[src/rtl/life_step.sv]
// ---------------------------------------------------------------------------
// life_step
//
// Game-of-life generation engine. A rising edge on the divided-clock level
// i_tick starts a new generation. The engine computes one row per i_clk
// cycle into a shadow grid (nxt), then copies the whole grid into the
// displayed grid (cur) in a single COMMIT cycle.
//
// Configuration macro:
//   LIFE_TORUS_EN  defined   -> grid edges wrap (toroidal neighbourhood)
//                  undefined -> cells outside the grid read as dead
//
// Ports:
//   i_clk        system clock
//   i_rst        asynchronous reset, active-high
//   i_tick       divided clock level, synchronous to i_clk
//   i_run        1 = accept ticks, 0 = ignore ticks
//   i_load       row write strobe for cur (honoured only in IDLE)
//   i_load_addr  row written on i_load
//   i_load_data  row data, bit x = cell x, 1 = alive
//   i_rd_addr    display read row
//   o_rd_data    combinational read of cur, 0 for out-of-range rows
//   o_busy       high in CALC and COMMIT
//   o_done       one-cycle pulse when a new generation becomes visible
//   o_gen        number of completed generations (wraps)
//   o_overrun    sticky: a tick edge arrived while busy
// ---------------------------------------------------------------------------
module life_step #(
    parameter int WIDTH  = 8,
    parameter int HEIGHT = 8,
    parameter int ADDR_W = 3,
    parameter int GEN_W  = 16
) (
    input  logic              i_clk,
    input  logic              i_rst,
    input  logic              i_tick,
    input  logic              i_run,
    input  logic              i_load,
    input  logic [ADDR_W-1:0] i_load_addr,
    input  logic [WIDTH-1:0]  i_load_data,
    input  logic [ADDR_W-1:0] i_rd_addr,
    output logic [WIDTH-1:0]  o_rd_data,
    output logic              o_busy,
    output logic              o_done,
    output logic [GEN_W-1:0]  o_gen,
    output logic              o_overrun
);

    typedef enum logic [1:0] {
        IDLE   = 2'd0,
        CALC   = 2'd1,
        COMMIT = 2'd2
    } state_t;

    // One extra bit so HEIGHT == 2**ADDR_W still compares correctly.
    localparam logic [ADDR_W:0]   HEIGHT_W = (ADDR_W+1)'(HEIGHT);
    localparam logic [ADDR_W-1:0] LAST_ROW = ADDR_W'(HEIGHT - 1);

    state_t             r_state;
    state_t             w_stateNext;
    logic               r_tickQ;
    logic               w_tickRise;
    logic [ADDR_W-1:0]  r_row;
    logic [WIDTH-1:0]   r_cur [HEIGHT];
    logic [WIDTH-1:0]   r_nxt [HEIGHT];
    logic [GEN_W-1:0]   r_gen;
    logic               r_done;
    logic               r_overrun;
    logic               w_loadOk;
    logic               w_startCalc;

    logic [WIDTH-1:0]   w_rowAbove;
    logic [WIDTH-1:0]   w_rowMid;
    logic [WIDTH-1:0]   w_rowBelow;
    logic [WIDTH+1:0]   w_extAbove;
    logic [WIDTH+1:0]   w_extMid;
    logic [WIDTH+1:0]   w_extBelow;
    logic [3:0]         w_count [WIDTH];
    logic [WIDTH-1:0]   w_rowNext;

    assign w_tickRise  = i_tick & ~r_tickQ;
    assign w_loadOk    = (r_state == IDLE) && i_load &&
                         ({1'b0, i_load_addr} < HEIGHT_W);
    // A valid load in IDLE takes priority and silently swallows a coincident tick.
    assign w_startCalc = (r_state == IDLE) && !w_loadOk && w_tickRise && i_run;

    // State register.
    always_ff @(posedge i_clk or posedge i_rst) begin
        if (i_rst) begin
            r_state <= IDLE;
        end else begin
            r_state <= w_stateNext;
        end
    end

    // Next-state logic: IDLE -> CALC for HEIGHT rows -> COMMIT -> IDLE.
    always_comb begin
        w_stateNext = r_state;
        case (r_state)
            IDLE:    if (w_startCalc) w_stateNext = CALC;
            CALC:    if (r_row == LAST_ROW) w_stateNext = COMMIT;
            COMMIT:  w_stateNext = IDLE;
            default: w_stateNext = IDLE;
        endcase
    end

    // Output decode of the state machine.
    always_comb begin
        o_busy = (r_state == CALC) || (r_state == COMMIT);
    end

    // Select the three source rows around the row being computed. Off-grid
    // rows and columns are either dead or wrapped, depending on the build.
    always_comb begin
        w_rowMid = r_cur[r_row];
`ifdef LIFE_TORUS_EN
        w_rowAbove = (r_row == '0)       ? r_cur[LAST_ROW] : r_cur[r_row - 1'b1];
        w_rowBelow = (r_row == LAST_ROW) ? r_cur[0]        : r_cur[r_row + 1'b1];
        w_extAbove = {w_rowAbove[0], w_rowAbove, w_rowAbove[WIDTH-1]};
        w_extMid   = {w_rowMid[0],   w_rowMid,   w_rowMid[WIDTH-1]};
        w_extBelow = {w_rowBelow[0], w_rowBelow, w_rowBelow[WIDTH-1]};
`else
        w_rowAbove = (r_row == '0)       ? '0 : r_cur[r_row - 1'b1];
        w_rowBelow = (r_row == LAST_ROW) ? '0 : r_cur[r_row + 1'b1];
        w_extAbove = {1'b0, w_rowAbove, 1'b0};
        w_extMid   = {1'b0, w_rowMid,   1'b0};
        w_extBelow = {1'b0, w_rowBelow, 1'b0};
`endif
    end

    // Neighbour count and life rule for every cell of the current row.
    // In the extended rows, index x+1 is column x, so columns x-1..x+1
    // sit at indices x..x+2.
    always_comb begin
        w_rowNext = '0;
        for (int x = 0; x < WIDTH; x++) begin
            w_count[x] = {3'b000, w_extAbove[x]} + {3'b000, w_extAbove[x+1]} +
                         {3'b000, w_extAbove[x+2]} +
                         {3'b000, w_extMid[x]}   + {3'b000, w_extMid[x+2]} +
                         {3'b000, w_extBelow[x]} + {3'b000, w_extBelow[x+1]} +
                         {3'b000, w_extBelow[x+2]};
            w_rowNext[x] = (w_count[x] == 4'd3) |
                           (w_rowMid[x] & (w_count[x] == 4'd2));
        end
    end

    // Datapath: tick edge detect, grid storage, counters and status flags.
    always_ff @(posedge i_clk or posedge i_rst) begin
        if (i_rst) begin
            r_tickQ   <= 1'b0;
            r_row     <= '0;
            r_gen     <= '0;
            r_done    <= 1'b0;
            r_overrun <= 1'b0;
            for (int i = 0; i < HEIGHT; i++) begin
                r_cur[i] <= '0;
                r_nxt[i] <= '0;
            end
        end else begin
            r_tickQ <= i_tick;
            r_done  <= (r_state == COMMIT);
            if (w_tickRise && o_busy) begin
                r_overrun <= 1'b1;
            end
            case (r_state)
                IDLE: begin
                    if (w_loadOk) begin
                        r_cur[i_load_addr] <= i_load_data;
                    end else if (w_startCalc) begin
                        r_row <= '0;
                    end
                end
                CALC: begin
                    r_nxt[r_row] <= w_rowNext;
                    r_row        <= r_row + 1'b1;
                end
                COMMIT: begin
                    for (int i = 0; i < HEIGHT; i++) begin
                        r_cur[i] <= r_nxt[i];
                    end
                    r_gen <= r_gen + 1'b1;
                end
                default: begin
                end
            endcase
        end
    end

    // Display read port, always showing the committed generation.
    always_comb begin
        o_rd_data = '0;
        if ({1'b0, i_rd_addr} < HEIGHT_W) begin
            o_rd_data = r_cur[i_rd_addr];
        end
    end

    assign o_gen     = r_gen;
    assign o_done    = r_done;
    assign o_overrun = r_overrun;

endmodule

[config.mk]
export PLATFORM = asap7
export DESIGN_NAME = life_step
export DESIGN_NICKNAME = d
export VERILOG_FILES = /design/src/rtl/life_step.sv
export SDC_FILE = /design/constraint.sdc
export NUM_CORES = 1
export LEC_CHECK = 0
export BUFFER_PORTS_ARGS = -buffer_cell BUFx2_ASAP7_75t_R
export CORE_AREA = 2.5 2.5 24.1 24.3
export CORNER = BC
export CTS_BUF_LIST = BUFx8_ASAP7_75t_R
export DETAILED_ROUTE_END_ITERATION = 8
export DIE_AREA = 0 0 26.6 26.8
export PLACE_DENSITY_LB_ADDON = 0.12
export SLEW_MARGIN = 20
export SYNTH_ARGS = -nofsm -noshare
export SYNTH_HDL_FRONTEND = slang
export SYNTH_SLANG_ARGS = --single-unit
[constraint.sdc]
# times in ps, capacitances in fF
create_clock -name i_clk -period 1165 [get_ports i_clk]
set_input_delay 116.5 -clock i_clk [delete_from_list [all_inputs] [get_ports i_clk]]
set_output_delay 116.5 -clock i_clk [all_outputs]
set_load 1 [all_outputs]
[asap7_excerpts/config.mk]
# Excerpt of asap7/config.mk
# The design's config.mk overrides what is set with ?=.
export DONT_USE_CELLS          = *x1p*_ASAP7* *xp*_ASAP7*
export DONT_USE_CELLS          += SDF* ICG*
export IO_PLACER_H             ?= M4
export IO_PLACER_V             ?= M5
export MIN_ROUTING_LAYER       ?= M2
export MIN_CLK_ROUTING_LAYER   ?= M4
export MAX_ROUTING_LAYER       ?= M7
[asap7_excerpts/tech.lef]
# Excerpt of asap7/lef/asap7_tech_1x_201209.lef
LAYER M1
  TYPE ROUTING ;
  DIRECTION VERTICAL ;
  PITCH 0.036 ;
  WIDTH 0.018 ;
END M1
LAYER M2
  TYPE ROUTING ;
  DIRECTION HORIZONTAL ;
  WIDTH 0.018 ;
  PITCH 0.045 0.036 ;
END M2
LAYER M3
  TYPE ROUTING ;
  DIRECTION VERTICAL ;
  PITCH 0.036 ;
  WIDTH 0.018 ;
END M3
LAYER M4
  TYPE ROUTING ;
  DIRECTION HORIZONTAL ;
  PITCH 0.048 ;
  WIDTH 0.024 ;
END M4
LAYER M5
  TYPE ROUTING ;
  DIRECTION VERTICAL ;
  PITCH 0.048 ;
  WIDTH 0.024 ;
END M5
LAYER M6
  TYPE ROUTING ;
  DIRECTION HORIZONTAL ;
  PITCH 0.064 ;
  WIDTH 0.032 ;
END M6
LAYER M7
  TYPE ROUTING ;
  DIRECTION VERTICAL ;
  PITCH 0.064 ;
  WIDTH 0.032 ;
  TYPE ROUTING ;
  DIRECTION VERTICAL ;
END M7
# Excerpt of asap7/lef/asap7sc7p5t_28_R_1x_220121a.lef
SITE asap7sc7p5t
  CLASS CORE ;
  SIZE 0.054 BY 0.270 ;
END asap7sc7p5t
[asap7_excerpts/setRC.tcl]
# Excerpt of asap7/setRC.tcl
# Resistance in kohm and capacitance in fF, per um of wire. Final timing uses extracted values instead.
set_layer_rc -layer M2 -resistance 4.62311E-02 -capacitance 1.84542E-01
set_layer_rc -layer M3 -resistance 3.63251E-02 -capacitance 1.53955E-01
set_layer_rc -layer M4 -resistance 2.03083E-02 -capacitance 1.89434E-01
set_layer_rc -layer M5 -resistance 1.93005E-02 -capacitance 1.71593E-01
set_layer_rc -layer M6 -resistance 1.18619E-02 -capacitance 1.76146E-01
set_layer_rc -layer M7 -resistance 1.25311E-02 -capacitance 1.47030E-01
set_wire_rc -signal -resistance 3.23151E-02 -capacitance 1.73323E-01
set_wire_rc -clock -resistance 5.13971E-02 -capacitance 1.44549E-01
[asap7_excerpts/cells.lib]
/* Parts of the Liberty data used for synthesis and timing (excerpt, values as in the source). It
   holds, for a selection of cell families, the type with the most instances after synthesis of the
   first run. It also covers part of the worst setup path after synthesis of the first run. Delay
   tables are given for some arcs of that path, cut to the rows and columns near its slews and
   loads. Where several tables fit an arc's edges, the slowest sets its delay; tables that set no
   delay on this path are left out. Further tables are examples, with their first few index points
   only. Units and nominal conditions, the same in each file, are given once. Other cells,
   attributes and tables are omitted. */
/* asap7/lib/NLDM/asap7sc7p5t_AO_RVT_FF_nldm_211120.lib.gz */
library (asap7sc7p5t_AO_RVT_FF_nldm_211120) {
  delay_model : table_lookup;
  capacitive_load_unit (1,ff);
  leakage_power_unit : "1pW";
  time_unit : "1ps";
  voltage_unit : "1V";
  nom_temperature : 0;
  nom_voltage : 0.77;
  operating_conditions (PVT_0P77V_0C) {
    process : 1;
    temperature : 0;
    voltage : 0.77;
  }
  cell (AO21x1_ASAP7_75t_R) {
    area : 0.08748;
    leakage_power () {
      value : 82.0151;
    }
    pin (Y) {
      direction : output;
      function : "(A1 * A2) + (B)";
    }
    pin (A1) {
      direction : input;
      capacitance : 0.620008;
      rise_capacitance : 0.620008;
      fall_capacitance : 0.611597;
    }
    pin (A2) {
      direction : input;
      capacitance : 0.634173;
      rise_capacitance : 0.634173;
      fall_capacitance : 0.634001;
    }
    pin (B) {
      direction : input;
      capacitance : 0.634463;
      rise_capacitance : 0.626818;
      fall_capacitance : 0.634463;
    }
  }
}
/* asap7/lib/NLDM/asap7sc7p5t_INVBUF_RVT_FF_nldm_220122.lib.gz */
library (asap7sc7p5t_INVBUF_RVT_FF_nldm_211120) {
  lu_table_template (delay_template_7x7_x1) {
    variable_1 : input_net_transition;
    variable_2 : total_output_net_capacitance;
  }
  cell (BUFx2_ASAP7_75t_R) {
    area : 0.0729;
    pin (Y) {
      direction : output;
      function : "A";
      timing () {
        related_pin : "A";
        timing_sense : positive_unate;
        timing_type : combinational;
        cell_fall (delay_template_7x7_x1) {
          index_1 ("5, 10, 20");
          index_2 ("5.76, 11.52, 23.04");
          values ( \
            "19.421, 26.363, 39.8217", \
            "21.0313, 27.9712, 41.4448", \
            "24.1683, 31.066, 44.5322" \
          );
        }
      }
    }
    pin (A) {
      direction : input;
      capacitance : 0.577042;
      rise_capacitance : 0.577042;
      fall_capacitance : 0.576706;
    }
  }
  cell (INVx1_ASAP7_75t_R) {
    area : 0.04374;
    leakage_power () {
      value : 32.6162;
    }
    pin (Y) {
      direction : output;
      function : "!A";
    }
    pin (A) {
      direction : input;
      capacitance : 0.683716;
      rise_capacitance : 0.683678;
      fall_capacitance : 0.683716;
    }
  }
}
/* asap7/lib/NLDM/asap7sc7p5t_OA_RVT_FF_nldm_211120.lib.gz */
library (asap7sc7p5t_OA_RVT_FF_nldm_211120) {
  lu_table_template (delay_template_7x7_x1) {
    variable_1 : input_net_transition;
    variable_2 : total_output_net_capacitance;
  }
  cell (OA21x2_ASAP7_75t_R) {
    area : 0.10206;
    leakage_power () {
      value : 118.393;
    }
    pin (Y) {
      direction : output;
      function : "(A1 * B) + (A2 * B)";
    }
    pin (A1) {
      direction : input;
      capacitance : 0.618357;
      rise_capacitance : 0.61012;
      fall_capacitance : 0.618357;
    }
    pin (A2) {
      direction : input;
      capacitance : 0.64849;
      rise_capacitance : 0.64849;
      fall_capacitance : 0.648421;
    }
    pin (B) {
      direction : input;
      capacitance : 0.636321;
      rise_capacitance : 0.636321;
      fall_capacitance : 0.629252;
    }
  }
  cell (OAI22x1_ASAP7_75t_R) {
    area : 0.1458;
    pin (Y) {
      direction : output;
      function : "(!A1 * !A2) + (!B1 * !B2)";
      timing () {
        related_pin : "B1";
        timing_sense : negative_unate;
        timing_type : combinational;
        when : "(A1 * A2 * !B2)";
        cell_rise (delay_template_7x7_x1) {
          index_1 ("5, 10");
          index_2 ("0.72, 1.44");
          values ( \
            "9.0792, 10.9483", \
            "10.254, 12.1332" \
          );
        }
      }
    }
    pin (A1) {
      direction : input;
      capacitance : 1.19764;
      rise_capacitance : 1.18129;
      fall_capacitance : 1.19764;
    }
    pin (A2) {
      direction : input;
      capacitance : 1.33519;
      rise_capacitance : 1.33519;
      fall_capacitance : 1.33423;
    }
    pin (B1) {
      direction : input;
      capacitance : 1.10439;
      rise_capacitance : 1.10301;
      fall_capacitance : 1.10439;
    }
    pin (B2) {
      direction : input;
      capacitance : 1.24926;
      rise_capacitance : 1.24926;
      fall_capacitance : 1.23281;
    }
  }
}
/* asap7/lib/NLDM/asap7sc7p5t_SIMPLE_RVT_FF_nldm_211120.lib.gz */
library (asap7sc7p5t_SIMPLE_RVT_FF_nldm_250407) {
  lu_table_template (delay_template_7x7) {
    variable_1 : input_net_transition;
    variable_2 : total_output_net_capacitance;
  }
  cell (AND4x1_ASAP7_75t_R) {
    area : 0.10206;
    pin (Y) {
      direction : output;
      function : "(A * B * C * D)";
      timing () {
        related_pin : "C";
        timing_sense : positive_unate;
        timing_type : combinational;
        cell_rise (delay_template_7x7) {
          index_1 ("20, 40");
          index_2 ("0.72, 1.44");
          values ( \
            "23.4164, 26.2972", \
            "25.615, 28.5882" \
          );
        }
      }
    }
    pin (A) {
      direction : input;
      capacitance : 0.65759;
      rise_capacitance : 0.656388;
      fall_capacitance : 0.65759;
    }
    pin (B) {
      direction : input;
      capacitance : 0.613859;
      rise_capacitance : 0.613859;
      fall_capacitance : 0.603316;
    }
    pin (C) {
      direction : input;
      capacitance : 0.612111;
      rise_capacitance : 0.612111;
      fall_capacitance : 0.600632;
    }
    pin (D) {
      direction : input;
      capacitance : 0.630056;
      rise_capacitance : 0.630056;
      fall_capacitance : 0.617848;
    }
  }
  cell (FAx1_ASAP7_75t_R) {
    area : 0.20412;
    pin (CON) {
      direction : output;
      function : "(!A * !B) + (!A * !CI) + (!B * !CI)";
    }
    pin (SN) {
      direction : output;
      function : "(A * B * !CI) + (A * !B * CI) + (!A * B * CI) + (!A * !B * !CI)";
      timing () {
        related_pin : "CI";
        timing_sense : non_unate;
        timing_type : combinational;
        cell_fall (delay_template_7x7) {
          index_1 ("10, 20");
          index_2 ("0.72, 1.44, 2.88");
          values ( \
            "27.638, 36.8233, 54.9027", \
            "30.5261, 39.8049, 57.9584" \
          );
        }
      }
    }
    pin (A) {
      direction : input;
      capacitance : 2.04328;
      rise_capacitance : 2.04328;
      fall_capacitance : 2.0414;
    }
    pin (B) {
      direction : input;
      capacitance : 2.24198;
      rise_capacitance : 2.23871;
      fall_capacitance : 2.24198;
    }
    pin (CI) {
      direction : input;
      capacitance : 1.65129;
      rise_capacitance : 1.64904;
      fall_capacitance : 1.65129;
    }
  }
  cell (NAND2x1_ASAP7_75t_R) {
    area : 0.08748;
    cell_leakage_power : 73.0228;
    leakage_power () {
      value : 73.0228;
    }
    pin (Y) {
      direction : output;
      function : "(!A) + (!B)";
    }
    pin (A) {
      direction : input;
      capacitance : 1.07898;
      rise_capacitance : 1.07898;
      fall_capacitance : 1.04531;
    }
    pin (B) {
      direction : input;
      capacitance : 1.08055;
      rise_capacitance : 1.07894;
      fall_capacitance : 1.08055;
    }
  }
  cell (OR3x1_ASAP7_75t_R) {
    area : 0.08748;
    pin (Y) {
      direction : output;
      function : "(A) + (B) + (C)";
      timing () {
        related_pin : "C";
        timing_sense : positive_unate;
        timing_type : combinational;
        cell_fall (delay_template_7x7) {
          index_1 ("5, 10, 20");
          index_2 ("0.72, 1.44, 2.88");
          values ( \
            "19.7481, 22.3152, 26.5745", \
            "20.6325, 23.1986, 27.4568", \
            "22.3352, 24.8895, 29.1497" \
          );
        }
      }
    }
    pin (A) {
      direction : input;
      capacitance : 0.653695;
      rise_capacitance : 0.653695;
      fall_capacitance : 0.652467;
    }
    pin (B) {
      direction : input;
      capacitance : 0.613187;
      rise_capacitance : 0.60146;
      fall_capacitance : 0.613187;
    }
    pin (C) {
      direction : input;
      capacitance : 0.646268;
      rise_capacitance : 0.633163;
      fall_capacitance : 0.646268;
    }
  }
}
/* asap7/lib/NLDM/asap7sc7p5t_SEQ_RVT_FF_nldm_220123.lib */
library (asap7sc7p5t_SEQ_RVT_FF_nldm_220123) {
  power_lut_template (passive_power_template_7x1) {
    variable_1 : input_transition_time;
  }
  cell (DFFASRHQNx1_ASAP7_75t_R) {
    area : 0.37908;
    leakage_power () {
      value : 190.671;
    }
    pin (QN) {
      direction : output;
      function : "IQN";
    }
    pin (CLK) {
      direction : input;
      capacitance : 0.503152;
      rise_capacitance : 0.503152;
      fall_capacitance : 0.502958;
      internal_power () {
        when : "(!D * !RESETN * !SETN * !QN)";
        rise_power (passive_power_template_7x1) {
          index_1 ("5, 10");
          values ( \
            "0.3345, 0.32966" \
          );
        }
      }
    }
    pin (D) {
      direction : input;
      capacitance : 0.623429;
      rise_capacitance : 0.623429;
      fall_capacitance : 0.620511;
    }
    pin (RESETN) {
      direction : input;
      capacitance : 0.802909;
      rise_capacitance : 0.802909;
      fall_capacitance : 0.800303;
    }
    pin (SETN) {
      direction : input;
      capacitance : 1.16446;
      rise_capacitance : 1.16211;
      fall_capacitance : 1.16446;
    }
    ff (IQN,IQNN) {
      clear : "!SETN";
      clocked_on : "CLK";
      next_state : "!D";
      preset : "!RESETN";
    }
  }
}
* Cells and area after synthesis of the first run, for the excerpt's cell types
Cells by type:
- INVx1 | count 190, area of all instances 8.311 µm²
- DFFASRHQNx1 | count 152, area of all instances 57.620 µm²
- AO21x1 | count 105, area of all instances 9.185 µm²
- OA21x2 | count 100, area of all instances 10.206 µm²
- NAND2x1 | count 90, area of all instances 7.873 µm²
- BUFx2 | count 55, area of all instances 4.010 µm²
- OR3x1 | count 48, area of all instances 4.199 µm²
- FAx1 | count 17, area of all instances 3.470 µm²
- AND4x1 | count 8, area of all instances 0.816 µm²
- OAI22x1 | count 4, area of all instances 0.583 µm²
- types not in the excerpt (38) | count 458, area of all instances 55.010 µm²
- all cells | count 1227, area of all instances 161.284 µm²

* Cell delays on the worst setup path before layout of the first run
Ideal clock, no wire load.
Start of the path: kind register -> register, clock arrival at the launching flip-flop 0.0 ps
Arc by arc:
- DFFASRHQNx1 | arc CLK -> QN, edge in and out rise -> fall, input slew 0.0 ps, fanout 2, load capacitance 1.91 fF, arc delay 40.9 ps, arrival at the output 40.9 ps
- BUFx6f | arc A -> Y, edge in and out fall -> fall, input slew 21.6 ps, fanout 10, load capacitance 13.06 fF, arc delay 21.8 ps, arrival at the output 62.8 ps
- BUFx12f | arc A -> Y, edge in and out fall -> fall, input slew 14.8 ps, fanout 10, load capacitance 8.88 fF, arc delay 16.3 ps, arrival at the output 79.0 ps
- BUFx12f | arc A -> Y, edge in and out fall -> fall, input slew 8.2 ps, fanout 10, load capacitance 8.32 fF, arc delay 14.1 ps, arrival at the output 93.1 ps
- BUFx2 | arc A -> Y, edge in and out fall -> fall, input slew 7.8 ps, fanout 10, load capacitance 7.07 fF, arc delay 21.9 ps, arrival at the output 115.0 ps
- BUFx3 | arc A -> Y, edge in and out fall -> fall, input slew 20.4 ps, fanout 10, load capacitance 6.88 fF, arc delay 22.2 ps, arrival at the output 137.2 ps
- BUFx2 | arc A -> Y, edge in and out fall -> fall, input slew 14.8 ps, fanout 10, load capacitance 6.44 fF, arc delay 23.4 ps, arrival at the output 160.5 ps
- OA21x2 | arc A2 -> Y, edge in and out fall -> fall, input slew 19.0 ps, fanout 2, load capacitance 1.68 fF, arc delay 21.4 ps, arrival at the output 181.9 ps
- OAI22x1 | arc B1 -> Y, edge in and out fall -> rise, input slew 8.8 ps, fanout 1, load capacitance 0.49 fF, arc delay 9.4 ps, arrival at the output 191.3 ps
- AO32x1 | arc B1 -> Y, edge in and out rise -> rise, input slew 16.0 ps, fanout 1, load capacitance 1.10 fF, arc delay 21.4 ps, arrival at the output 212.7 ps
- NOR2x1 | arc B -> Y, edge in and out rise -> fall, input slew 12.5 ps, fanout 3, load capacitance 5.34 fF, arc delay 19.2 ps, arrival at the output 231.9 ps
- FAx1 | arc CI -> CON, edge in and out fall -> rise, input slew 30.6 ps, fanout 2, load capacitance 1.34 fF, arc delay 24.4 ps, arrival at the output 256.3 ps
- FAx1 | arc CON -> SN, edge in and out rise -> fall, input slew 35.3 ps, fanout 1, load capacitance 0.68 fF, arc delay 13.0 ps, arrival at the output 269.2 ps
- INVx1 | arc A -> Y, edge in and out fall -> rise, input slew 23.6 ps, fanout 1, load capacitance 1.65 fF, arc delay 12.9 ps, arrival at the output 282.2 ps
- FAx1 | arc CI -> SN, edge in and out rise -> fall, input slew 15.9 ps, fanout 2, load capacitance 2.36 fF, arc delay 50.2 ps, arrival at the output 332.4 ps
- INVx1 | arc A -> Y, edge in and out fall -> rise, input slew 41.4 ps, fanout 2, load capacitance 1.74 fF, arc delay 16.8 ps, arrival at the output 349.2 ps
- MAJx2 | arc A -> Y, edge in and out rise -> rise, input slew 20.5 ps, fanout 2, load capacitance 2.70 fF, arc delay 23.4 ps, arrival at the output 372.7 ps
- FAx1 | arc A -> SN, edge in and out rise -> rise, input slew 13.0 ps, fanout 2, load capacitance 1.24 fF, arc delay 33.6 ps, arrival at the output 406.2 ps
- AND4x1 | arc C -> Y, edge in and out rise -> rise, input slew 34.1 ps, fanout 1, load capacitance 0.68 fF, arc delay 24.8 ps, arrival at the output 431.1 ps
- INVx1 | arc A -> Y, edge in and out rise -> fall, input slew 10.6 ps, fanout 1, load capacitance 0.65 fF, arc delay 5.8 ps, arrival at the output 436.8 ps
- OR3x1 | arc C -> Y, edge in and out fall -> fall, input slew 6.3 ps, fanout 1, load capacitance 0.53 fF, arc delay 19.3 ps, arrival at the output 456.2 ps
- AO221x1 | arc B2 -> Y, edge in and out fall -> fall, input slew 7.6 ps, fanout 1, load capacitance 0.69 fF, arc delay 20.1 ps, arrival at the output 476.3 ps
- BUFx3 | arc A -> Y, edge in and out fall -> fall, input slew 8.7 ps, fanout 8, load capacitance 9.59 fF, arc delay 20.9 ps, arrival at the output 497.2 ps
- OAI21x1 | arc A1 -> Y, edge in and out fall -> rise, input slew 18.9 ps, fanout 1, load capacitance 0.62 fF, arc delay 11.1 ps, arrival at the output 508.2 ps
End of the path: data arrival time 508.2 ps, required time 1149.8 ps, slack 641.5 ps

==> metrics.cfg, run 1 <==
[run_status]
status = complete, no violations

[clocking]
root_buffer = BUFx8
clk_latency_ps = 51
cts-resized-gates = 0
cts_max_level = 4
ctsHoldBuffers = 0
numCtsBuffers = 17
clk_path_buf_depth = 2
cts_tree = built
clk_pin_slew_ps = 17
postCtsSetupBuffers = 0
cts_sinks = 152

[final_layout]
nets = 1410
drive_gt1_share_pct = 30.1
instances_no_fill = 1547
area_growth_pct = 9.02
antenna_cells = 0
nFillCells = 2405
ff_latch_area_um2 = 57.6
multi_input_area_um2 = 88.6

[synth]
syn_area_um2 = 161
synth_cell_type_count = 48
yosysWarningCount = 1
synth.largest_area_cell = DFFASRHQNx1
synth.area.top_cells = DFFASRHQNx1 36%, OA21x2 6.3%, OA211x2 6.3%
synthFlopType = DFFASRHQNx1
synth_commonest_cells = 190 x INVx1, 152 x DFFASRHQNx1, 105 x AO21x1
async_flop_share_pct = 100
ys_ff_latch = 152
yosysMostFrequentCell = INVx1
avgSynthCellArea_um2 = 0.131
synth_top_area_share_pct = 35.7
syn_inst = 1227
synth-seq-area-share_pct = 35.7

[timing]
slew_violations = 0
rsz0062_at_grt = no
finClkSkew_ps = 4.72
fmax_mhz = 1500
period_share_pct = 57.2
slew_headroom_pct = 18.0
fin_crit_ps = 666
layout_setup_ws_ps = 499
setup_tns_ps = 0
hold_violations = 0
worst_pin_slew_ps = 262
setup_viol = 0

[floorplanning]
core_um2 = 465
dieHeight_um = 26.8
initial_core_util_pct = 34.7
dieArea_um2 = 713
ios = 46
die_w_um = 26.6
num_rows = 80

[grt]
grtUsagem2_pct = 18.3
grt_max_degree = 128
grt_pass1_vias = 10387
grt-ovfl-total = 0
track_usage_pct = 7.59
grt_pass1_wl_um = 6630
use_m3_pct = 14.8
grt.busiest_layer = M2
grt.m4_usage_pct = 1.95

[detailed_routing]
dr_wl_m4_um = 346
route.m3.wl_um = 2230
drt-m2-wl_um = 1930
ant_nets = 0
drt_iter0_markers = 337
wirelength_um = 4650
wl_per_cell_um = 3.00
vias_per_cell = 7.96
post-route-drc-count = 0
first_pass_iters = 5
vias = 12320

[setup_path]
path_cells = BUFx6f, INVx2, AOI211x1, OAI21x1, AND2x2, INVx1, FAx1, OA21x2, OAI22x1, NAND2x1, FAx1, AND5x1, AND4x1, OA21x2, OA21x2
cp-startpoint = r_row[1]
cp_max_fo = 110
critPathKind = flop to flop
cp_common_cell = OA21x2
cpPeakStageDelay_ps = 107
slowest_stage = FAx1
cp-end-kind = flop
setup.worst_path.start_class = flop
crit_arrival_ps = 702
cp.required_ps = 1201
timing.rr.start = r_row[1]

[placement]
hpwl_um = 3530
gp_congestion = 0.585
dp_cells = 1515
io_buffer_count = 45
pre_cts_ws_ps = 551

[flow_run]
cap_violations = 0

[hold_path]
worstHoldStart = o_gen[15]
hold_class = flop to flop

==> per-layer routing <==
layer / share of wire, % / vias to the layer above
M1: - / 4363
M7: 0 / -
M5: 3.0 / 0
M6: 0 / 0
M3: 48 / 698
M4: 7.4 / 68
M2: 41 / 7191
==> state kept, by name, summed over array words and instances, names as in the netlist <==
name / cells
r_row: 3
r_cur: 64
o_gen: 16
r_tickQ: 1
o_done: 1
r_state: 2
o_overrun: 1
r_nxt: 64
==> critical path, delay by kind of cell (launching register included) <==
family | cells | cell delay, ps
compound gates | 6 | 155
fa+ha+maj | 2 | 157
buf+inv | 3 | 131
flops | 1 | 43
simple gates | 4 | 92
==> path summary, 6_finish.rpt <==
check	to	slack, ps	depth (start not counted)
setup / recovery	r_nxt[29]	499	15
hold / removal	o_gen[15]	42	2
setup reg to reg	r_nxt[29]	499	15
hold reg to reg	o_gen[15]	42	2
max in group asynchronous	r_cur[39]	953	3
min in group asynchronous	o_gen[6]	72	2
==> cell usage in the layout (no fill, tap or decap), types with 8 or more instances in the layout <==
cell,count
INVx1,190
DFFASRHQNx1,152
TIEHIx1,152
AO21x1,105
OA21x2,100
NAND2x1,90
OA211x2,87
AND2x2,80
AO221x1,66
OR3x1,48
BUFx2,45
AND3x1,27
XNOR2x2,27
AOI21x1,26
NOR2x1,21
OAI21x1,17
FAx1,17
BUFx8,17
AOI211x1,10
OR2x2,10
OR4x1,10
AND4x1,8
==> metrics by stage <==
stage	hold WS, ps	util [%]	cell area [µm²]
6_report	41.9	37.8	176
5_1_grt	45.2	37.8	176
4_1_cts	42.3	37.8	176
3_5_place_dp	41.8	36.5	170
3_3_place_gp	42.1	36.5	170
2_1_floorplan	42.0	-	168
==> cells by family after synthesis <==
kind of cell	Yosys count	share of synthesized area, %
simple gates	308	17.3
compound gates	436	31.1
flops	152	35.7
fa+ha+maj	22	2.56
other cells	1	0.0271
xor+xnor	39	3.92
buf+inv	269	9.34
==> final cells by class <==
| cell class | count | share of cell area [%] |
|---|---|---|
| clock buffer | 17 | 1.69 |
| multi-input combinational | 805 | 50.4 |
| tie | 152 | 3.78 |
| timing repair buffer | 50 | 2.18 |
| inverter | 196 | 4.96 |
| sequential | 152 | 32.8 |
| tap | 160 | 2.65 |
| clock inverter | 15 | 1.60 |
Power of run 1 is left out: the tool's default activity adds up to more than one toggle a clock period on the data nets, which glitch-free logic cannot reach.
==> run 2: changes to the inputs <==
- clock period: 1165 -> 630 ps (I/O delays scaled with it)
==> run 2 against run 1 <==
  * Sequential share of layout area rose by 0.14 points
  * Via count rose by 1.9%
  * Clock skew decreased by 1.0 ps
  * Die area is the same
  * Design area shrank 0.43%
  * Global-route usage is 0.22 points higher
  * Critical path depth up 2
  * Register-to-register slack got worse by 430 ps
  * Routed wire length is 3.0% higher
  * Setup slack worse by 430 ps
  * Utilization fell by 0.16 points
  * Worst hold slack worse by 29 ps
  * Highest routed layer unchanged
==> metrics.cfg, run 2 (synthesis gave the netlist of run 1 again) <==
[timing]
finClkSkew_ps = 3.71  ; -1.02 ps
hold_violations = 0  ; unchanged
slew_violations = 0  ; unchanged
fin_crit_ps = 563  ; -103 ps
slew_headroom_pct = 27.1  ; +9.1 points
fmax_mhz = 1780  ; +18%
whs_ps = 12.8  ; -29.1 ps
setup_viol = 0  ; unchanged
setup_tns_ps = 0  ; unchanged
period_share_pct = 89.3  ; +32 points
rsz0062_at_grt = no
worst_pin_slew_ps = 233  ; -29.2 ps

[clocking]
clk_path_buf_depth = 2  ; unchanged
cts_sinks = 152  ; unchanged
cts-resized-gates = 0  ; unchanged
clk_latency_ps = 51  ; about the same
clk_pin_slew_ps = 15  ; -2 ps
cts_max_level = 4  ; unchanged
postCtsSetupBuffers = 0  ; unchanged
root_buffer = BUFx8
ctsHoldBuffers = 0  ; unchanged
numCtsBuffers = 17  ; unchanged
cts_tree = built

[detailed_routing]
wl_per_cell_um = 3.09  ; +2.8%
first_pass_iters = 6  ; +1
vias_per_cell = 8.11  ; +1.8%
drt_iter0_markers = 496  ; +47%
wirelength_um = 4780  ; +3.0%
vias = 12560  ; +1.9%
post-route-drc-count = 0  ; unchanged
ant_nets = 0  ; unchanged

[setup_path]
cp.required_ps = 666  ; -535 ps
cp-end-kind = flop
crit_arrival_ps = 598  ; -103 ps
critPathKind = flop to flop
cp_max_fo = 91  ; -17%
setup.worst_path.start_class = flop

[final_layout]
antenna_cells = 0  ; unchanged
area_growth_pct = 8.55
final_cell_mix = 190 x INVx1, 152 x DFFASRHQNx1, 152 x TIEHIx1, 105 x AO21x1, 100 x OA21x2
finalInstanceArea_um2 = 175  ; -0.43%
nets = 1413  ; +0.21%
layout_commonest_cell = INVx1
drive_gt1_share_pct = 30.2  ; +0.10 points

[run_status]
status = complete, no violations

[floorplanning]
initial_core_util_pct = 34.7  ; unchanged
dieArea_um2 = 713  ; unchanged
dieHeight_um = 26.8  ; unchanged
num_rows = 80  ; unchanged
core_um2 = 465  ; unchanged
die_w_um = 26.6  ; unchanged
ios = 46  ; unchanged

[flow_run]
cap_violations = 0  ; unchanged

[grt]
grt_max_degree = 92  ; -28%
grt_pass1_wl_um = 6820  ; +2.8%
grt-ovfl-total = 0  ; unchanged
grt_pass1_vias = 10509  ; +1.2%
track_usage_pct = 7.81  ; +0.22 points

[placement]
postPlaceCellArea_um2 = 170  ; +0.19%
gp_congestion = 0.599  ; +2.3%
hpwl_um = 3560  ; +0.68%
io_buffer_count = 45  ; unchanged

[hold_path]
hold_class = input port to flop

[run 2: worst max-delay path, stage by stage (launching register included)]
cell and delay (ps):
DFFASRHQNx1 49, BUFx6f 32, AND2x2 38, AOI211x1 14
OAI21x1 14, AND2x2 25, INVx1 20, FAx1 50
INVx1 15, OA211x2 30, AO221x2 29, XNOR2x1 18
MAJx2 23, FAx1 28, INVx1 13, OR5x1 30
AOI221x1 45, OA21x2 31
[run 2: metrics by stage]
step | instances | worst slack (ps) | utilization [%]
floorplan | 1378 | 107 | -
global placement | 1518 | 94.3 | 36.6
detailed placement | 1518 | 83.4 | 36.6
CTS | 1549 | 81.1 | 37.6
global route | 1549 | 45.4 | 37.6
finish | 1549 | 67.4 | 37.6
[run 2: final cells by class]
class | count | area (µm²)
Inverter | 196 | 8.72
Tie cell | 152 | 6.65
Clock inverter | 13 | 1.56
Timing Repair Buffer | 53 | 4.16
Fill cell | 2377 | 290
Clock buffer | 18 | 3.15
Multi-Input combinational cell | 805 | 88.6
Tap cell | 160 | 4.67
Sequential cell | 152 | 57.6
[run 2: routing by layer]
layer | share of wire, % | global-route usage (%) | up-vias | wire length [µm]
M4 | 7.0 | 1.62 | 86 | 334
M1 | - | - | 4368 | -
M2 | 42 | 19.2 | 7371 | 2020
M3 | 48 | 15.1 | 735 | 2270
M6 | 0 | 0 | 0 | 0
M7 | 0 | 0 | - | 0
M5 | 3.3 | 2.17 | 0 | 158
[run 2: worst paths after layout]
path                       startpoint   endpoint  slack (ps)  cells after the start
max reg2reg                  r_row[1]  r_nxt[12]          67                     17
min reg2reg                 o_gen[15]  o_gen[15]          42                      2
min in group asynchronous       i_rst   o_gen[5]          44                      2
max in group asynchronous       i_rst  r_cur[38]         465                      3
max                          r_row[1]  r_nxt[12]          67                     17
min                            i_tick    r_tickQ          13                      1
Power of run 2 is left out for the same reason.
